`config.mk`:
```
export PLATFORM = ihp-sg13g2
export DESIGN_NAME = imem_resp_ctrl_flat
export DESIGN_NICKNAME = d
export VERILOG_FILES = /design/src/rtl/imem_resp_ctrl_pkg.sv /design/src/rtl/imem_resp_ctrl_if.sv /design/src/rtl/imem_resp_ctrl_ahb_rd.sv /design/src/rtl/imem_resp_ctrl.sv /design/src/flat_wrapper.sv
export SDC_FILE = /design/constraint.sdc
export NUM_CORES = 1
export LEC_CHECK = 0
export BUFFER_PORTS_ARGS = -buffer_cell sg13g2_buf_4
export CORE_MARGIN = 17
export CORE_UTILIZATION = 50
export DETAILED_ROUTE_END_ITERATION = 8
export GPL_TIMING_DRIVEN = 0
export PLACE_DENSITY_LB_ADDON = 0.3
export SLEW_MARGIN = 0
export SYNTH_ARGS = -nofsm -noshare
export SYNTH_HDL_FRONTEND = slang
export SYNTH_SLANG_ARGS = --single-unit
export TNS_END_PERCENT = 20
```
`constraint.sdc`:
```
create_clock -name cpu_clk -period 3.1 [get_ports cpu_clk]
set_clock_uncertainty 0.1 [all_clocks]
set_input_delay 0.465 -clock cpu_clk [delete_from_list [all_inputs] [get_ports cpu_clk]]
set_output_delay 0.465 -clock cpu_clk [all_outputs]
set_load 0.01 [all_outputs]
```
`src/rtl/imem_resp_ctrl_pkg.sv`:
```
// Shared fetch-side definitions: core widths, AHB-Lite encodings and the
// read-master state type.
package imem_resp_ctrl_pkg;

  localparam int CORE_ADDR_WIDTH  = 32;
  localparam int CORE_INSTR_WIDTH = 32;

  localparam logic [1:0] HTRANS_IDLE       = 2'b00;
  localparam logic [1:0] HTRANS_NONSEQ     = 2'b10;
  localparam logic [2:0] HSIZE_WORD        = 3'b010;
  localparam logic [2:0] HBURST_SINGLE     = 3'b000;
  localparam logic [3:0] HPROT_OPCODE_PRIV = 4'b0010;

  typedef enum logic [1:0] {
    AHB_IDLE = 2'b00,
    AHB_ADDR = 2'b01,
    AHB_DATA = 2'b10
  } ahb_state_e;

endpackage

```
`src/rtl/imem_resp_ctrl_if.sv`:
```
// AHB-Lite read-only bus between the instruction responder (master) and the
// system fabric (slave).
interface imem_resp_ctrl_if
  import imem_resp_ctrl_pkg::*;
#(
  parameter int AW = CORE_ADDR_WIDTH
);
  logic [AW-1:0]               HADDR;
  logic [1:0]                  HTRANS;
  logic [2:0]                  HSIZE;
  logic [2:0]                  HBURST;
  logic [3:0]                  HPROT;
  logic                        HWRITE;
  logic                        HREADY;
  logic                        HRESP;
  logic [CORE_INSTR_WIDTH-1:0] HRDATA;

  modport master (
    output HADDR, HTRANS, HSIZE, HBURST, HPROT, HWRITE,
    input  HREADY, HRESP, HRDATA
  );

  modport slave (
    input  HADDR, HTRANS, HSIZE, HBURST, HPROT, HWRITE,
    output HREADY, HRESP, HRDATA
  );
endinterface

```
`src/rtl/imem_resp_ctrl_ahb_rd.sv`:
```
// Single-beat AHB-Lite instruction read master with error capture.
//   state    | meaning
//   AHB_IDLE | no transfer; accepts start and latches the address
//   AHB_ADDR | address phase, NONSEQ driven, held while HREADY=0
//   AHB_DATA | data phase, completes on HREADY=1 (fill or fault)
module imem_resp_ctrl_ahb_rd
  import imem_resp_ctrl_pkg::*;
#(
  parameter int AW = CORE_ADDR_WIDTH
)(
  input  logic                        cpu_clk,
  input  logic                        cpu_rstn,
  input  logic                        start,
  input  logic [AW-1:0]               start_addr,
  input  logic [AW-1:0]               pc,
  input  logic                        imem_inv,
  imem_resp_ctrl_if.master            ahb,
  output logic                        busy,
  output logic                        fill_valid,
  output logic [AW-3:0]               fill_tag,
  output logic [CORE_INSTR_WIDTH-1:0] fill_data,
  output logic                        fault
);

  ahb_state_e    state_q, state_d;
  logic [AW-1:0] haddr_q, haddr_d;
  logic          flt_q, flt_d;
  logic [AW-1:0] flt_addr_q, flt_addr_d;
  logic [1:0]    htrans;

  always_ff @(posedge cpu_clk or negedge cpu_rstn) begin
    if (!cpu_rstn) begin
      state_q    <= AHB_IDLE;
      haddr_q    <= '0;
      flt_q      <= 1'b0;
      flt_addr_q <= '0;
    end else begin
      state_q    <= state_d;
      haddr_q    <= haddr_d;
      flt_q      <= flt_d;
      flt_addr_q <= flt_addr_d;
    end
  end

  always_comb begin
    state_d    = state_q;
    haddr_d    = haddr_q;
    flt_d      = flt_q;
    flt_addr_d = flt_addr_q;
    fill_valid = 1'b0;
    htrans     = HTRANS_IDLE;

    // The fault belongs to one fetch address; moving away or invalidating drops it.
    if (flt_q && (imem_inv || (pc != flt_addr_q))) flt_d = 1'b0;

    unique case (state_q)
      AHB_IDLE: begin
        if (start) begin
          haddr_d = start_addr;
          state_d = AHB_ADDR;
        end
      end
      AHB_ADDR: begin
        htrans = HTRANS_NONSEQ;
        if (ahb.HREADY) state_d = AHB_DATA;
      end
      AHB_DATA: begin
        if (ahb.HREADY) begin
          state_d = AHB_IDLE;
          if (ahb.HRESP) begin
            flt_d      = 1'b1;
            flt_addr_d = haddr_q;
          end else begin
            fill_valid = 1'b1;
          end
        end
      end
      default: state_d = AHB_IDLE;
    endcase
  end

  assign ahb.HADDR  = haddr_q;
  assign ahb.HTRANS = htrans;
  assign ahb.HSIZE  = HSIZE_WORD;
  assign ahb.HBURST = HBURST_SINGLE;
  assign ahb.HPROT  = HPROT_OPCODE_PRIV;
  assign ahb.HWRITE = 1'b0;

  assign busy      = (state_q != AHB_IDLE);
  assign fill_tag  = haddr_q[AW-1:2];
  assign fill_data = ahb.HRDATA;
  assign fault     = flt_q && (pc == flt_addr_q);

endmodule

```
`src/rtl/imem_resp_ctrl.sv`:
```
// Instruction responder: 2-entry buffer indexed by addr[2], fed by ITCM reads
// (with pc+4 prefetch) or single-beat AHB reads for addresses outside ITCM.
module imem_resp_ctrl
  import imem_resp_ctrl_pkg::*;
#(
  parameter int                    ADDR_WIDTH = CORE_ADDR_WIDTH,
  parameter logic [ADDR_WIDTH-1:0] ITCM_BASE  = 32'h0000_0000,
  parameter logic [ADDR_WIDTH-1:0] ITCM_SIZE  = 32'h0001_0000,
  parameter int                    ITCM_AW    = 14
)(
  input  logic                        cpu_clk,
  input  logic                        cpu_rstn,
  input  logic [ADDR_WIDTH-1:0]       pc,
  output logic                        instr_read_data_valid,
  output logic [CORE_INSTR_WIDTH-1:0] instr_read_data,
  input  logic                        imem_inv,
  output logic                        instr_access_fault,
  output logic                        itcm_ren,
  output logic [ITCM_AW-1:0]          itcm_addr,
  input  logic [CORE_INSTR_WIDTH-1:0] itcm_rdata,
  imem_resp_ctrl_if.master            ahb
);

  localparam int                    TW        = ADDR_WIDTH - 2;
  localparam logic [ADDR_WIDTH-1:0] ITCM_MASK = ~(ITCM_SIZE - 1'b1);

  typedef struct packed {
    logic                        v;
    logic [TW-1:0]               tag;
    logic [CORE_INSTR_WIDTH-1:0] data;
  } ent_t;

  function automatic logic word_in_itcm(input logic [TW-1:0] w);
    logic [ADDR_WIDTH-1:0] a;
    a = {w, 2'b00};
    return (a & ITCM_MASK) == ITCM_BASE;
  endfunction

  ent_t [1:0]    ent_q, ent_d;
  logic          pend_q, pend_d;
  logic [TW-1:0] pend_tag_q, pend_tag_d;
  logic          run_q, run_d;

  logic                        aligned, hit_buf, hit_byp, hit, req_have, itcm_req, ahb_start;
  logic [TW-1:0]               pc_word, req_word;
  logic                        ahb_busy, ahb_fill, ahb_fault;
  logic [TW-1:0]               ahb_fill_tag;
  logic [CORE_INSTR_WIDTH-1:0] ahb_fill_data;

  always_ff @(posedge cpu_clk or negedge cpu_rstn) begin
    if (!cpu_rstn) begin
      ent_q      <= '0;
      pend_q     <= 1'b0;
      pend_tag_q <= '0;
      run_q      <= 1'b0;
    end else begin
      ent_q      <= ent_d;
      pend_q     <= pend_d;
      pend_tag_q <= pend_tag_d;
      run_q      <= run_d;
    end
  end

  always_comb begin
    run_d   = 1'b1;
    aligned = (pc[1:0] == 2'b00);
    pc_word = pc[ADDR_WIDTH-1:2];

    hit_buf = aligned && ent_q[pc_word[0]].v && (ent_q[pc_word[0]].tag == pc_word);
    // The ITCM word landing this cycle is forwarded so a redirect costs one bubble.
    hit_byp = aligned && pend_q && (pend_tag_q == pc_word);
    hit     = hit_buf || hit_byp;

    req_word = hit ? (pc_word + 1'b1) : pc_word;
    req_have = (ent_q[req_word[0]].v && (ent_q[req_word[0]].tag == req_word)) ||
               (pend_q && (pend_tag_q == req_word));

    itcm_req  = run_q && aligned && word_in_itcm(pc_word) && word_in_itcm(req_word) &&
                !req_have && !ahb_busy && !imem_inv;
    ahb_start = run_q && aligned && !word_in_itcm(pc_word) && !hit && !ahb_fault && !pend_q;

    itcm_ren  = itcm_req;
    itcm_addr = itcm_req ? req_word[ITCM_AW-1:0] : '0;

    instr_read_data_valid = hit;
    instr_read_data       = hit_buf ? ent_q[pc_word[0]].data :
                            hit_byp ? itcm_rdata : '0;
    instr_access_fault    = ahb_fault;

    ent_d      = ent_q;
    pend_d     = itcm_req;
    pend_tag_d = itcm_req ? req_word : pend_tag_q;

    if (imem_inv) begin
      ent_d[0].v = 1'b0;
      ent_d[1].v = 1'b0;
    end else begin
      if (pend_q) begin
        ent_d[pend_tag_q[0]].v    = 1'b1;
        ent_d[pend_tag_q[0]].tag  = pend_tag_q;
        ent_d[pend_tag_q[0]].data = itcm_rdata;
      end
      if (ahb_fill) begin
        ent_d[ahb_fill_tag[0]].v    = 1'b1;
        ent_d[ahb_fill_tag[0]].tag  = ahb_fill_tag;
        ent_d[ahb_fill_tag[0]].data = ahb_fill_data;
      end
    end
  end

  imem_resp_ctrl_ahb_rd #(.AW(ADDR_WIDTH)) u_ahb_rd (
    .cpu_clk    (cpu_clk),
    .cpu_rstn   (cpu_rstn),
    .start      (ahb_start),
    .start_addr (pc),
    .pc         (pc),
    .imem_inv   (imem_inv),
    .ahb        (ahb),
    .busy       (ahb_busy),
    .fill_valid (ahb_fill),
    .fill_tag   (ahb_fill_tag),
    .fill_data  (ahb_fill_data),
    .fault      (ahb_fault)
  );

endmodule
```
`src/flat_wrapper.sv`:
```
// flat-port wrapper written by rule: the top's interface ports become plain ports
module imem_resp_ctrl_flat import imem_resp_ctrl_pkg::*;
#(
  parameter int                    ADDR_WIDTH = CORE_ADDR_WIDTH,
  parameter logic [ADDR_WIDTH-1:0] ITCM_BASE  = 32'h0000_0000,
  parameter logic [ADDR_WIDTH-1:0] ITCM_SIZE  = 32'h0001_0000,
  parameter int                    ITCM_AW    = 14
)
  (cpu_clk, cpu_rstn, pc, instr_read_data_valid, instr_read_data, imem_inv, instr_access_fault, itcm_ren, itcm_addr, itcm_rdata, ahb_HADDR, ahb_HTRANS, ahb_HSIZE, ahb_HBURST, ahb_HPROT, ahb_HWRITE, ahb_HREADY, ahb_HRESP, ahb_HRDATA);
  imem_resp_ctrl_if ahb_i ();
  input  logic cpu_clk;
  input  logic cpu_rstn;
  input  logic [ADDR_WIDTH-1:0] pc;
  output logic instr_read_data_valid;
  output logic [CORE_INSTR_WIDTH-1:0] instr_read_data;
  input  logic imem_inv;
  output logic instr_access_fault;
  output logic itcm_ren;
  output logic [ITCM_AW-1:0] itcm_addr;
  input  logic [CORE_INSTR_WIDTH-1:0] itcm_rdata;
  output wire logic [$bits(ahb_i.HADDR)-1:0] ahb_HADDR;
  output wire logic [$bits(ahb_i.HTRANS)-1:0] ahb_HTRANS;
  output wire logic [$bits(ahb_i.HSIZE)-1:0] ahb_HSIZE;
  output wire logic [$bits(ahb_i.HBURST)-1:0] ahb_HBURST;
  output wire logic [$bits(ahb_i.HPROT)-1:0] ahb_HPROT;
  output wire logic [$bits(ahb_i.HWRITE)-1:0] ahb_HWRITE;
  input wire logic [$bits(ahb_i.HREADY)-1:0] ahb_HREADY;
  input wire logic [$bits(ahb_i.HRESP)-1:0] ahb_HRESP;
  input wire logic [$bits(ahb_i.HRDATA)-1:0] ahb_HRDATA;
  assign ahb_HADDR = ahb_i.HADDR;
  assign ahb_HTRANS = ahb_i.HTRANS;
  assign ahb_HSIZE = ahb_i.HSIZE;
  assign ahb_HBURST = ahb_i.HBURST;
  assign ahb_HPROT = ahb_i.HPROT;
  assign ahb_HWRITE = ahb_i.HWRITE;
  assign ahb_i.HREADY = ahb_HREADY;
  assign ahb_i.HRESP = ahb_HRESP;
  assign ahb_i.HRDATA = ahb_HRDATA;
  imem_resp_ctrl #(.ADDR_WIDTH(ADDR_WIDTH), .ITCM_BASE(ITCM_BASE), .ITCM_SIZE(ITCM_SIZE), .ITCM_AW(ITCM_AW)) u_core (.cpu_clk(cpu_clk), .cpu_rstn(cpu_rstn), .pc(pc), .instr_read_data_valid(instr_read_data_valid), .instr_read_data(instr_read_data), .imem_inv(imem_inv), .instr_access_fault(instr_access_fault), .itcm_ren(itcm_ren), .itcm_addr(itcm_addr), .itcm_rdata(itcm_rdata), .ahb(ahb_i));
endmodule
```
`ihp-sg13g2_excerpts/config.mk`:
```
# From ihp-sg13g2/config.mk (excerpt)
# A value set with ?= is a default, which the design's own settings replace.
export DONT_USE_CELLS += \
sg13g2_lgcp_1 \
sg13g2_sighold \
sg13g2_slgcp_1 \
sg13g2_dfrbp_2
export IO_PLACER_V ?= Metal2
export IO_PLACER_H ?= Metal3
export MIN_ROUTING_LAYER    ?= Metal2
export MAX_ROUTING_LAYER    ?= Metal5
```
`ihp-sg13g2_excerpts/tech.lef`:
```
# From ihp-sg13g2/lef/sg13g2_tech.lef (excerpt)
LAYER Metal2
  TYPE ROUTING ;
  DIRECTION VERTICAL ;
  PITCH 0.48 ;
  WIDTH 0.20 ;
END Metal2
LAYER Metal3
  TYPE ROUTING ;
  DIRECTION HORIZONTAL ;
  PITCH 0.42 ;
  WIDTH 0.20 ;
END Metal3
LAYER Metal4
  TYPE ROUTING ;
  DIRECTION VERTICAL ;
  PITCH 0.48 ;
  WIDTH 0.20 ;
END Metal4
LAYER Metal5
  TYPE ROUTING ;
  DIRECTION HORIZONTAL ;
  PITCH 0.42 ;
  WIDTH 0.20 ;
END Metal5
# From ihp-sg13g2/lef/sg13g2_stdcell.lef (excerpt)
SITE CoreSite
  CLASS CORE ;
  SIZE 0.48 BY 3.78 ;
END CoreSite
```
`ihp-sg13g2_excerpts/setRC.tcl`:
```
# From ihp-sg13g2/setRC.tcl (excerpt)
# kohm/um and pF/um, for estimates until the routed wires are extracted.
set_layer_rc -layer Metal2 -resistance 2.53519E-03 -capacitance 1.69121E-04
set_layer_rc -layer Metal3 -resistance 1.54329E-03 -capacitance 1.82832E-04
set_layer_rc -layer Metal4 -resistance 6.31424E-04 -capacitance 1.66454E-04
set_layer_rc -layer Metal5 -resistance 6.84051E-04 -capacitance 8.57431E-05
set_wire_rc -signal -resistance 2.07259E-03 -capacitance 1.73072E-04
set_wire_rc -clock -resistance 2.48603E-03 -capacitance 1.44812E-04
```
`ihp-sg13g2_excerpts/cells.lib`:
```
/* Parts of the Liberty data used for synthesis and timing (excerpt, values as in the source). It
   holds, for a selection of cell families, the type with the most instances after synthesis of the
   first run. It also covers part of the worst setup path after layout of the first run. Delay
   tables are given for some arcs of that path, cut to the rows and columns near its slews and
   loads. Everything else is left out. */
/* ihp-sg13g2/lib/sg13g2_stdcell_typ_1p20V_25C.lib */
library (sg13g2_stdcell_typ_1p20V_25C) {
  delay_model : table_lookup;
  capacitive_load_unit (1,pf);
  leakage_power_unit : "1pW";
  time_unit : "1ns";
  voltage_unit : "1V";
  nom_temperature : 25;
  nom_voltage : 1.2;
  operating_conditions (sg13g2_stdcell_typ_1p20V_25C) {
    process : 1;
    temperature : 25;
    voltage : 1.2;
  }
  lu_table_template (TIMING_DELAY_7x7ds1) {
    variable_1 : input_net_transition;
    variable_2 : total_output_net_capacitance;
  }
  cell (sg13g2_a21oi_2) {
    area : 14.5152;
    pin (Y) {
      direction : "output";
      function : "!((A1*A2)+B1)";
      max_capacitance : 0.6;
      timing () {
        related_pin : "A1";
        timing_sense : negative_unate;
        timing_type : combinational;
        cell_fall (TIMING_DELAY_7x7ds1) {
          index_1 ("0.0186, 0.0966");
          index_2 ("0.001, 0.0468");
          values ( \
            "0.0360945, 0.133629", \
            "0.0637239, 0.17566" \
          );
        }
      }
    }
    pin (A1) {
      direction : "input";
      capacitance : 0.00581304;
    }
    pin (A2) {
      direction : "input";
      capacitance : 0.00608028;
    }
    pin (B1) {
      direction : "input";
      capacitance : 0.00564011;
    }
  }
  cell (sg13g2_and2_2) {
    area : 10.8864;
    pin (X) {
      direction : "output";
      function : "(A*B)";
      max_capacitance : 0.6;
      timing () {
        related_pin : "A";
        timing_sense : positive_unate;
        timing_type : combinational;
        cell_fall (TIMING_DELAY_7x7ds1) {
          index_1 ("0.0186, 0.0966");
          index_2 ("0.001, 0.0468");
          values ( \
            "0.0697202, 0.133796", \
            "0.107872, 0.173003" \
          );
        }
      }
    }
    pin (A) {
      direction : "input";
      capacitance : 0.00253864;
    }
    pin (B) {
      direction : "input";
      capacitance : 0.00255322;
    }
  }
  cell (sg13g2_buf_4) {
    area : 14.5152;
    pin (X) {
      direction : "output";
      function : "A";
      max_capacitance : 1.2;
      timing () {
        related_pin : "A";
        timing_sense : positive_unate;
        timing_type : combinational;
        cell_rise (TIMING_DELAY_7x7ds1) {
          index_1 ("0.0186, 0.0966");
          index_2 ("0.001, 0.0936");
          values ( \
            "0.0708627, 0.146472", \
            "0.112562, 0.189354" \
          );
        }
      }
    }
    pin (A) {
      direction : "input";
      capacitance : 0.00370215;
    }
  }
  cell (sg13g2_dfrbpq_1) {
    area : 48.9888;
    cell_leakage_power : 510.516;
    pin (Q) {
      direction : "output";
      function : "IQ";
      max_capacitance : 0.3;
    }
    pin (CLK) {
      direction : "input";
      capacitance : 0.00276968;
    }
    pin (D) {
      direction : "input";
      capacitance : 0.00141962;
    }
    pin (RESET_B) {
      direction : "input";
      capacitance : 0.00508666;
    }
    ff (IQ,IQN) {
      clear : "RESET_B'";
      clocked_on : "CLK";
      next_state : "D";
    }
  }
  cell (sg13g2_nand2_1) {
    area : 7.2576;
    cell_leakage_power : 81.2456;
    pin (Y) {
      direction : "output";
      function : "!(A*B)";
      max_capacitance : 0.3;
    }
    pin (A) {
      direction : "input";
      capacitance : 0.00288593;
    }
    pin (B) {
      direction : "input";
      capacitance : 0.00297812;
    }
  }
  cell (sg13g2_nand3_1) {
    area : 9.072;
    pin (Y) {
      direction : "output";
      function : "!(A*B*C)";
      max_capacitance : 0.3;
      timing () {
        related_pin : "C";
        timing_sense : negative_unate;
        timing_type : combinational;
        cell_rise (TIMING_DELAY_7x7ds1) {
          index_1 ("0.0186, 0.0966");
          index_2 ("0.001, 0.0234, 0.039");
          values ( \
            "0.0313866, 0.0958941, 0.139441", \
            "0.0617536, 0.139592, 0.184045" \
          );
        }
      }
    }
    pin (A) {
      direction : "input";
      capacitance : 0.00287977;
    }
    pin (B) {
      direction : "input";
      capacitance : 0.00300949;
    }
    pin (C) {
      direction : "input";
      capacitance : 0.00297917;
    }
  }
  cell (sg13g2_nor3_2) {
    area : 16.3296;
    pin (Y) {
      direction : "output";
      function : "!(A+B+C)";
      max_capacitance : 0.6;
      timing () {
        related_pin : "A";
        timing_sense : negative_unate;
        timing_type : combinational;
        cell_rise (TIMING_DELAY_7x7ds1) {
          index_1 ("0.0186, 0.0966");
          index_2 ("0.001, 0.0468");
          values ( \
            "0.0698204, 0.274513", \
            "0.0948904, 0.301871" \
          );
        }
      }
    }
    pin (A) {
      direction : "input";
      capacitance : 0.00575969;
    }
    pin (B) {
      direction : "input";
      capacitance : 0.0057518;
    }
    pin (C) {
      direction : "input";
      capacitance : 0.00557185;
    }
  }
  cell (sg13g2_o21ai_1) {
    area : 9.072;
    cell_leakage_power : 126.64;
    pin (Y) {
      direction : "output";
      function : "!((A1+A2)*B1)";
      max_capacitance : 0.3;
    }
    pin (A1) {
      direction : "input";
      capacitance : 0.00337155;
    }
    pin (A2) {
      direction : "input";
      capacitance : 0.0033406;
    }
    pin (B1) {
      direction : "input";
      capacitance : 0.00320963;
    }
  }
  cell (sg13g2_xnor2_1) {
    area : 14.5152;
    pin (Y) {
      direction : "output";
      function : "!(A^B)";
      max_capacitance : 0.3;
      timing () {
        related_pin : "B";
        timing_sense : non_unate;
        timing_type : combinational;
        cell_rise (TIMING_DELAY_7x7ds1) {
          index_1 ("0.0186, 0.0966");
          index_2 ("0.001, 0.0234");
          values ( \
            "0.04714, 0.18021", \
            "0.0754391, 0.216223" \
          );
        }
      }
    }
    pin (A) {
      direction : "input";
      capacitance : 0.00562179;
    }
    pin (B) {
      direction : "input";
      capacitance : 0.00508831;
    }
  }
}
```
# The excerpt's cells in the synthesized netlist of the first run
# synth_cells_by_type
cell_type	count	total_area_um2
dfrbpq_1	225	11022.5
o21ai_1	187	1696.5
nand2_1	162	1175.7
xnor2_1	111	1611.2
nand3_1	59	535.2
buf_4	12	174.2
nor3_2	1	16.3
a21oi_2	1	14.5
other types (29)	800	8994.5
all cells	1558	25240.7

# Slew, load and delay along the final worst setup path of the first run
# Loads are pin plus wire capacitance. Wire resistance can move a delay away from a plain table lookup.
# layout_launch
path_type	in2out
input_arrival_ns	0.4650
# layout_arcs
cell_type	arc	edge_in_out	wire_delay_in_ns	in_slew_ns	fanout	output_load_pF	arc_delay_ns
buf_16	A to X	rise to rise	0.0002	0.0004	5	0.0684	0.0594
buf_16	A to X	rise to rise	0.0029	0.0294	2	0.0306	0.0669
buf_16	A to X	rise to rise	0.0008	0.0218	5	0.0416	0.0654
buf_4	A to X	rise to rise	0.0001	0.0240	4	0.0514	0.1141
mux2_1	S to X	rise to fall	0.0020	0.0658	1	0.0070	0.1766
xnor2_1	B to Y	fall to rise	0.0001	0.0460	1	0.0038	0.0739
nand4_1	D to Y	rise to fall	0.0000	0.0645	1	0.0221	0.2674
nor4_2	C to Y	fall to rise	0.0008	0.2780	2	0.0099	0.2053
buf_1	A to X	rise to rise	0.0001	0.1664	1	0.0107	0.1306
a21oi_2	A1 to Y	rise to fall	0.0002	0.0556	1	0.0100	0.0697
buf_8	A to X	fall to fall	0.0001	0.0667	5	0.0343	0.0976
buf_4	A to X	fall to fall	0.0004	0.0290	3	0.0294	0.0870
[5 not listed]	n/a	n/a	n/a	n/a	n/a	n/a	n/a
nand3_1	C to Y	fall to rise	0.0014	0.0852	1	0.0044	0.0687
a21oi_1	A1 to Y	rise to fall	0.0000	0.0581	1	0.0069	0.0810
nor3_2	A to Y	fall to rise	0.0001	0.0647	1	0.0067	0.1104
nand3_1	B to Y	rise to fall	0.0001	0.0829	1	0.0105	0.1352
nor4_2	B to Y	fall to rise	0.0002	0.1188	1	0.0044	0.1573
a221oi_1	A2 to Y	rise to fall	0.0000	0.1142	1	0.0053	0.1141
buf_4	A to X	fall to fall	0.0000	0.0931	2	0.0229	0.1135
buf_16	A to X	fall to fall	0.0003	0.0334	5	0.0932	0.0847
buf_16	A to X	fall to fall	0.0052	0.0341	3	0.0361	0.0767
buf_16	A to X	fall to fall	0.0004	0.0230	8	0.0497	0.0737
and2_2	A to X	fall to fall	0.0005	0.0249	1	0.0182	0.0966
buf_8	A to X	fall to fall	0.0005	0.0423	1	0.0125	0.0784
# layout_capture
arrival_ns	3.6473
t_required_ns	2.5350
slack_ns	-1.1123

==> results of run 1 <==
## metrics by stage
| step | setup slack (ps) | total power [mW] | hold WS, ps | cell area [sq um] |
|---|---|---|---|---|
| floorplan | -139 | 6.16 | 149 | 25400 |
| global placement | -1340 | 6.81 | 161 | 27600 |
| detailed placement | -2780 | 6.90 | 173 | 28700 |
| CTS | -1030 | 9.57 | 171 | 31600 |
| global route | -1220 | 9.90 | 185 | 32000 |
| finish | -1110 | 9.65 | 174 | 32000 |
## layer usage
| metal | up-vias | global-route usage [%] |
|---|---|---|
| Metal5 | - | 0.260 |
| Metal4 | 81 | 1.42 |
| Metal3 | 952 | 25.3 |
| Metal2 | 6812 | 33.4 |
| Metal1 | 6445 | - |
## state kept, by name, summed over array words and instances, names as in the netlist
name / cells
u_core.pend_tag_q: 30
u_core.pend_q: 1
u_core.ent_q: 126
u_core.u_ahb_rd.flt_q: 1
u_core.u_ahb_rd.ahb.HADDR: 32
u_core.run_q: 1
u_core.u_ahb_rd.flt_addr_q: 32
u_core.u_ahb_rd.state_q: 2
## kinds of logic (layout without fill, tap and decap cells)
family | after synthesis | in the layout
DFF | 225 | 225
muxes | 126 | 126
xor gates and xnor gates | 161 | 161
buffers and inverters | 195 | 590
and+or+nand+nor | 460 | 460
AOI/OAI and AO/OA | 389 | 389
other | 2 | 13
## layout make-up
type                    count  area [sq um]
fillers                  2342         17200
multi-input cells        1136         12600
flip-flops and latches    225         11000
repair buffers            354          4540
plain buffers             161          1780
clock buffers              42          1710
inverters                  32           174
tie cells                  13          94.3
clock inverters             1          5.44
## worst max-delay path, delay by kind of cell
family	cells	cell delay [ps]
xor gates and xnor gates	1	70
muxes	1	180
buffers and inverters	17	1600
and+or+nand+nor	7	1060
AOI/OAI and AO/OA	3	260
## placed cells by master (no fill, tap or decap), drive strengths merged, types with 10 or more instances in the layout
master	n
buf	557
dfrbpq	225
o21ai	187
nand2	162
a22oi	129
mux2	125
xnor2	111
a21oi	63
and2	60
nand3	59
xor2	50
nor2	35
inv	33
nor3	30
nand4	27
nor2b	24
nor4	22
nand2b	13
and3	10
tielo	10
## power groups by stage
stage               sequential, mW  combinational [mW]  clock, mW
global placement              5.32                1.49          0
global route                  5.38                1.76       2.76
floorplan                     5.22               0.941          0
CTS                           5.31                1.60       2.66
detailed placement            5.34                1.57          0
finish                        5.32                1.66       2.67
## repair_timing
item	in CTS	in global routing
setup buffers	45	21
setup endpoints to repair	113	104
gates resized for setup	114	54
pin swaps	50	25
## path summary, 6_finish.rpt
check | to | slack, ps
worst max-delay path | itcm_addr[4] | -1110
worst min-delay path | u_core.u_ahb_rd.state_q[0]$_DFFE_PN0P_ | 170
worst max register to register | u_core.pend_tag_q[0]$_DFFE_PN0P_ | -360
worst min register to register | u_core.u_ahb_rd.state_q[0]$_DFFE_PN0P_ | 170
max in group asynchronous | u_core.u_ahb_rd.flt_addr_q[25]$_DFFE_PN0P_ | 1350
min in group asynchronous | u_core.u_ahb_rd.ahb.HADDR[3]$_DFFE_PN0P_ | 630
==> reports/qor.csv, run 1 <==
metric,value,unit
fin_ws,-1110,ps
die_area,66900,sq um
detail-route-antenna-nets,0,
holdBufCountCts,0,
hp-class,reg -> reg,
syn_area_per_cell,16.2,sq um
failed_checks,setup timing,
maxCapViolations,0,
drc,0,
power.density,302,nW/um^2
synth-main-ff-cell,dfrbpq_1,
critPathRequiredTime,2530,ps
critPathMaxFanout,8,
crit_slowest_cell,nand4_1,
numClockSinks,225,
fp.dieW,259,microns
cts-root-buf,buf_8,
yosysMostFrequentCell,dfrbpq_1,
numCtsBuffers,38,
synth-simple-area-share,16.1,%
grt_pass1_vias,13900,
syn_inst,1558,
synth-compound-area-share,15.1,%
seq_area_frac_synth,43.7,%
vias,14300,
num_rows,58,
worstMarginPinSlew,369,ps
p_clk_share,27.7,%
worstSetupStartpointType,input port,
taps,0,
ios,195,
synthTopCellsByCount,"dfrbpq_1 (225), o21ai_1 (187), nand2_1 (162), a22oi_1 (129), mux2_1 (125)",
synth_comb_area_leader,simple AND/OR/NAND/NOR gates,
clockBufferDepth,3,
drv_fanout,0,
fin_cells,1964,
leakage,1340,nW
crit_start,pc[2],
grt_max_degree,9,
rsz0062_at_grt,true,
metal3_length,36200,microns
hpwl,61300,microns
placedCellCount,1876,
syn_to_final_growth,26.6,%
wl_per_cell,39.7,microns
final_layout_size_suffix_gt1_share,16.8,%
synth_mux_area_share,9.14,%
finalWirelength,77900,microns
path_clk_slew,30,ps
track_usage,14.9,%
power.switching,2.17,mW
r2r_cells,25,
ys_types,37,
finalSetupViolCount,46,
ir_drop,3940,uV
fin_util,65.1,%
netlist_area,25200,sq um
antenna_found_initial,0,
min_period_over_period,136,%
synth_warnings,1,
cpMostUsedCell,buf_16,
rr_startpoint,u_core.pend_tag_q[5]$_DFFE_PN0P_,
grt_pass1_wl,112000,microns
io_buffers,155,
p_int,7.48,mW
htreeDepth,3,
sequentialPowerShare,55.2,%
top_layer,Metal5,
p_sw_share,22.5,%
cts_tree,done,
overflow,0,
die_y,259,microns
end_kind,primary output,
coreArea,49100,sq um
slowest_delay,270,ps
place_congestion,0.605,
dr.pass1.iters,5,
final_nets,2062,
wl_metal2,33900,microns
diodes,0,
initial_core_util,51.4,%
synth_top_area_cell,dfrbpq_1,
crit_type,in -> out,
synthTopCellsByArea,"dfrbpq_1 (44%), mux2_1 (9.0%), o21ai_1 (6.7%)",
slew_viol_final,0,
whs_path_depth,1,
fin_crit,4210,ps
fin_tns_setup,-29420,ps
slew_headroom,85.3,%
insertion_delay,300,ps
comb_power_share,17.2,%
yosys.area.top_type_share,43.7,%
viasPerCell,7.28,
first_iter_violations,1358,
metal4_length,6970,microns
hold_viol,0,
cp.arrival,3650,ps
ys_ff_latch,225,
outcome,"finished, violations left",
worstHoldStart,u_core.u_ahb_rd.state_q[1]$_DFFE_PN0P_,
fmax,237,MHz
synth_xor_area_share,9.26,%
Note: power is estimated with default switching activity, not from simulation.
==> run 2, diff against run 1 <==
--- a/config.mk
+++ b/config.mk
@@ -10,7 +10,7 @@
 export CORE_UTILIZATION = 50
 export DETAILED_ROUTE_END_ITERATION = 8
 export GPL_TIMING_DRIVEN = 0
-export PLACE_DENSITY_LB_ADDON = 0.3
+export PLACE_DENSITY = 0.79
 export SLEW_MARGIN = 0
 export SYNTH_ARGS = -nofsm -noshare
 export SYNTH_HDL_FRONTEND = slang
==> run 2 against run 1 <==
Effect of this change: the flow still finishes with violations (setup timing); clock power barely moved; power barely moved; critical path type is now in -> reg; core utilization rose by 0.53 points; largest cell class unchanged.
==> reports/qor.csv, run 2 (same netlist as run 1, synthesis figures left out) <==
metric,value,unit
outcome,"finished, violations left",
failed_checks,setup timing,
fp.dieW,259,microns
taps,0,
postPlaceCellArea,28700,sq um
track_usage,14.8,%
final_area,32200,sq um
detail-route-antenna-nets,0,
drc,0,
numCtsBuffers,38,
slowest_delay,290,ps
htreeDepth,3,
finalWirelength,77300,microns
ir_drop,2690,uV
cp.arrival,4280,ps
place_congestion,0.598,
rsz0062_at_grt,true,
initial_core_util,51.4,%
die_area,66900,sq um
fin_tns_setup,-40880,ps
worstSetupStartpointType,input port,
final_layout_size_suffix_gt1_share,16.5,%
antenna_found_initial,0,
fin_ws,-1120,ps
drv_fanout,0,
insertion_delay,300,ps
fin_cells,1975,
largest_reg_flops,126,
die_y,259,microns
first_iter_violations,1703,
vias,14400,
cts_tree,done,
grt_pass1_vias,14000,
finalSetupViolCount,78,
seq_area,11000,sq um
coreArea,49100,sq um
wl_per_cell,39.1,microns
cts-root-buf,buf_8,
maxCapViolations,0,
fin_util,65.6,%
slew_viol_final,0,
viasPerCell,7.30,
end_kind,flip-flop,
hold_viol,0,
path_clk_slew,20,ps
top_register,u_core.ent_q,
final_common_cell,buf_1,
diodes,0,
min_period_over_period,136,%
worstMarginPinSlew,399,ps
power.density,300,nW/um^2
io_buffers,155,
num_rows,58,
path_delay_family,buffers and inverters,
placedCellCount,1875,
leakage,1340,nW
grt_max_degree,9,
cp_num_buf_inv,24,
clockBufferDepth,3,
hpwl,60800,microns
critPathRequiredTime,3160,ps
cpMostUsedCell,buf_1,
ios,195,
syn_to_final_growth,27.7,%
multi_input_area,12600,sq um
dr.pass1.iters,5,
crit_type,in -> reg,
hp-class,reg -> reg,
fmax,237,MHz
numClockSinks,225,
fin_crit,4220,ps
finalPower,9.66,mW
slew_headroom,84.1,%
overflow,0,
fillers,2270,
crit_slowest_cell,xnor2_1,
critPathMaxFanout,8,
layout_common_cells,"buf_1 (271), dfrbpq_1 (225), o21ai_1 (187)",
final_nets,2073,
grt_pass1_wl,111000,microns
## run 2: power breakdown
part | switching (mW) | internal (mW)
clock network | 0.924 | 1.76
registers | 0.418 | 4.92
logic | 0.834 | 0.802
total | 2.18 | 7.48
## run 2: path summary, 6_finish.rpt
path / startpoint / end / slack (ps) / cells after the start
worst max-delay path: pc[12] / u_core.pend_tag_q[28]$_DFFE_PN0P_ / -1120 / 36
worst min-delay path: u_core.ent_q[78]$_DFFE_PN0N_ / u_core.ent_q[78]$_DFFE_PN0N_ / 180 / 2
worst max register to register: u_core.pend_tag_q[5]$_DFFE_PN0P_ / u_core.pend_tag_q[28]$_DFFE_PN0P_ / -1030 / 34
worst min register to register: u_core.ent_q[78]$_DFFE_PN0N_ / u_core.ent_q[78]$_DFFE_PN0N_ / 180 / 2
max in group asynchronous: cpu_rstn / u_core.pend_tag_q[21]$_DFFE_PN0P_ / 1310 / 6
min in group asynchronous: cpu_rstn / u_core.u_ahb_rd.flt_addr_q[8]$_DFFE_PN0P_ / 700 / 3
## run 2: through the flow
| step | setup WS, ps | hold slack [ps] |
|---|---|---|
| 5_1_grt | -1200 | 186 |
| 2_1_floorplan | -139 | 149 |
| 6_report | -1120 | 179 |
| 3_3_place_gp | -1280 | 162 |
| 4_1_cts | -967 | 176 |
| 3_5_place_dp | -2660 | 169 |
## run 2: layout make-up
type | instances | share of cell area, %
buffer | 162 | 5.57
tie | 13 | 0.293
clock inverter | 1 | 0.0169
clock buffer | 42 | 5.30
sequential | 225 | 34.2
inverter | 32 | 0.540
timing repair buffer | 364 | 14.9
multi-input combinational | 1136 | 39.2
## run 2: what timing repair did
item	CTS	global route
hold buffers	0	0
setup endpoints to repair	113	105
gates resized for setup	131	41
hold endpoints to repair	0	0
pin swaps	45	22
setup buffers	38	26
## run 2: per-layer routing
metal	GRT usage [%]	wire length, microns	up-vias
Metal2	33.8	33500	6799
Metal5	0.0989	549	-
Metal3	24.7	35300	1106
Metal4	1.57	7910	63
Metal1	-	-	6458
## run 2: worst min-delay path: cells and delay by family, from the launching register on
family          cells  cell delay (ps)
compound gates      1               40
flops               1              170
simple gates        1               30
==> run 3, diff against run 2 <==
--- a/config.mk
+++ b/config.mk
@@ -10,7 +10,7 @@
 export CORE_UTILIZATION = 50
 export DETAILED_ROUTE_END_ITERATION = 8
 export GPL_TIMING_DRIVEN = 0
-export PLACE_DENSITY = 0.79
+export PLACE_DENSITY = 0.8
 export SLEW_MARGIN = 0
 export SYNTH_ARGS = -nofsm -noshare
 export SYNTH_HDL_FRONTEND = slang
==> run 3 against run 2 <==
Effect of this change: largest power group unchanged; core utilization shrank 0.56 points; critical endpoint is now itcm_ren; die area is the same; critical path depth shrank 10; the run still ends with setup timing unresolved; wire length grew 1.2%; via count grew 0.73%.
==> reports/qor.csv, run 3 (same netlist as run 1, synthesis figures left out) <==
metric,value,unit
die_y,259,microns
vias,14500,
clockBufferDepth,3,
fin_cells,1964,
multi_input_area,12600,sq um
hold_ws,175,ps
final_nets,2062,
crit_type,in -> out,
drv_fanout,0,
layout_common_cells,"buf_1 (266), dfrbpq_1 (225), o21ai_1 (187)",
end_kind,primary output,
track_usage,15.0,%
worstSetupStartpointType,input port,
fp.dieW,259,microns
final_common_cell,buf_1,
rsz0062_at_grt,true,
diodes,0,
path_clk_slew,20,ps
initial_core_util,51.4,%
rrSetupSlack,-430,ps
min_period_over_period,138,%
top_register,u_core.ent_q,
syn_to_final_growth,26.6,%
failed_checks,setup timing,
htreeDepth,3,
slew_viol_final,0,
wl_per_cell,39.8,microns
grt_pass1_vias,14000,
insertion_delay,300,ps
die_area,66900,sq um
hp-class,reg -> reg,
fillers,2276,
whs_path_depth,1,
detail-route-antenna-nets,0,
rr_startpoint,u_core.pend_tag_q[5]$_DFFE_PN0P_,
overflow,0,
fin_ws,-1170,ps
slew_headroom,82.2,%
r2r_cells,23,
fmax,234,MHz
dr.pass1.iters,5,
cts-root-buf,buf_8,
largest_reg_flops,126,
fin_crit,4270,ps
worstReg2RegEnd,u_core.pend_tag_q[8]$_DFFE_PN0P_,
grt_pass1_wl,112000,microns
numClockSinks,225,
numCtsBuffers,38,
worstMarginPinSlew,446,ps
hold_viol,0,
num_rows,58,
place_congestion,0.611,
io_buffers,155,
finalPower,9.66,mW
placedCellCount,1876,
seq_area,11000,sq um
leakage,1350,nW
finalSetupViolCount,51,
cp.arrival,3700,ps
final_layout_size_suffix_gt1_share,16.4,%
ir_drop,6220,uV
taps,0,
outcome,"finished, violations left",
finalWirelength,78200,microns
hpwl,60800,microns
coreArea,49100,sq um
cts_tree,done,
critPathMaxFanout,8,
worstHoldStart,u_core.u_ahb_rd.state_q[1]$_DFFE_PN0P_,
ios,195,
maxCapViolations,0,
power.density,302,nW/um^2
holdBufCountCts,0,
drc,0,
viasPerCell,7.40,
critPathRequiredTime,2530,ps
grt_max_degree,9,
whs_endpoint,u_core.u_ahb_rd.state_q[0]$_DFFE_PN0P_,
antenna_found_initial,0,
first_iter_violations,1502,
## run 3: cell count changes in the layout (fill, tap and decap cells not counted), moves of 2 or more
cell / delta
buf_1: -5
buf_16: -3
buf_2: -3
buf_4: +10
buf_8: -10
nor2b_1: -2
nor2b_2: +2
## run 3: stage by stage
stage | setup TNS (ps) | setup slack, ps | util, % | instance area, sq um
2_1_floorplan | -1980 | -139 | - | 25400
3_3_place_gp | -48900 | -1250 | 56.2 | 27600
3_5_place_dp | -146090 | -2660 | 58.5 | 28700
4_1_cts | -32770 | -973 | 64.4 | 31600
5_1_grt | -34900 | -1250 | 65.0 | 32000
6_report | -30810 | -1170 | 65.0 | 32000
## run 3: worst max-delay path by stage
stage	start	to	slack (ps)
6_report	pc[2]	itcm_ren	-1170
5_1_grt	pc[2]	itcm_addr[7]	-1250
4_1_cts	pc[2]	itcm_addr[4]	-970
3_3_place_gp	pc[2]	itcm_addr[4]	-1250
2_1_floorplan	pc[2]	itcm_addr[11]	-140
3_5_place_dp	pc[2]	itcm_addr[10]	-2660
## run 3: timing repair
item                       CTS  global route
hold endpoints to repair     0             0
setup buffers               38            26
setup endpoints to repair  112           105
gates resized for setup    120            39
pin swaps                   56            17
## run 3: layout make-up
type / instances / share of cell area (%)
buffer: 161 / 5.47
clock buffer: 42 / 5.35
clock inverter: 1 / 0.0170
inverter: 32 / 0.545
multi-input combinational: 1136 / 39.6
sequential: 225 / 34.5
tie: 13 / 0.295
timing repair buffer: 354 / 14.2
## run 3: routing by layer
metal	global-route usage, %	wire length, microns
Metal2	34.5	33800
Metal3	24.3	35100
Metal4	2.06	8750
Metal5	0.161	602
## run 3: power breakdown
| part | internal, mW | switching [mW] | total [mW] |
|---|---|---|---|
| sequential | 4.92 | 0.409 | 5.33 |
| combinational | 0.806 | 0.839 | 1.65 |
| clock | 1.76 | 0.928 | 2.69 |
| total | 7.48 | 2.18 | 9.66 |
## run 3: worst max-delay path, cell delays in order
cell,delay (ps)
buf_16,70
buf_16,70
buf_16,80
buf_8,80
mux2_1,160
xnor2_1,140
nand4_1,230
nor4_2,220
a21oi_2,120
buf_8,100
buf_4,80
buf_4,110
nor4_2,150
buf_1,150
nand3_1,150
xnor2_1,160
xnor2_1,120
nand4_1,230
nor4_2,140
a221oi_1,120
buf_4,110
buf_16,80
buf_2,90
buf_8,90
buf_8,90
buf_4,80
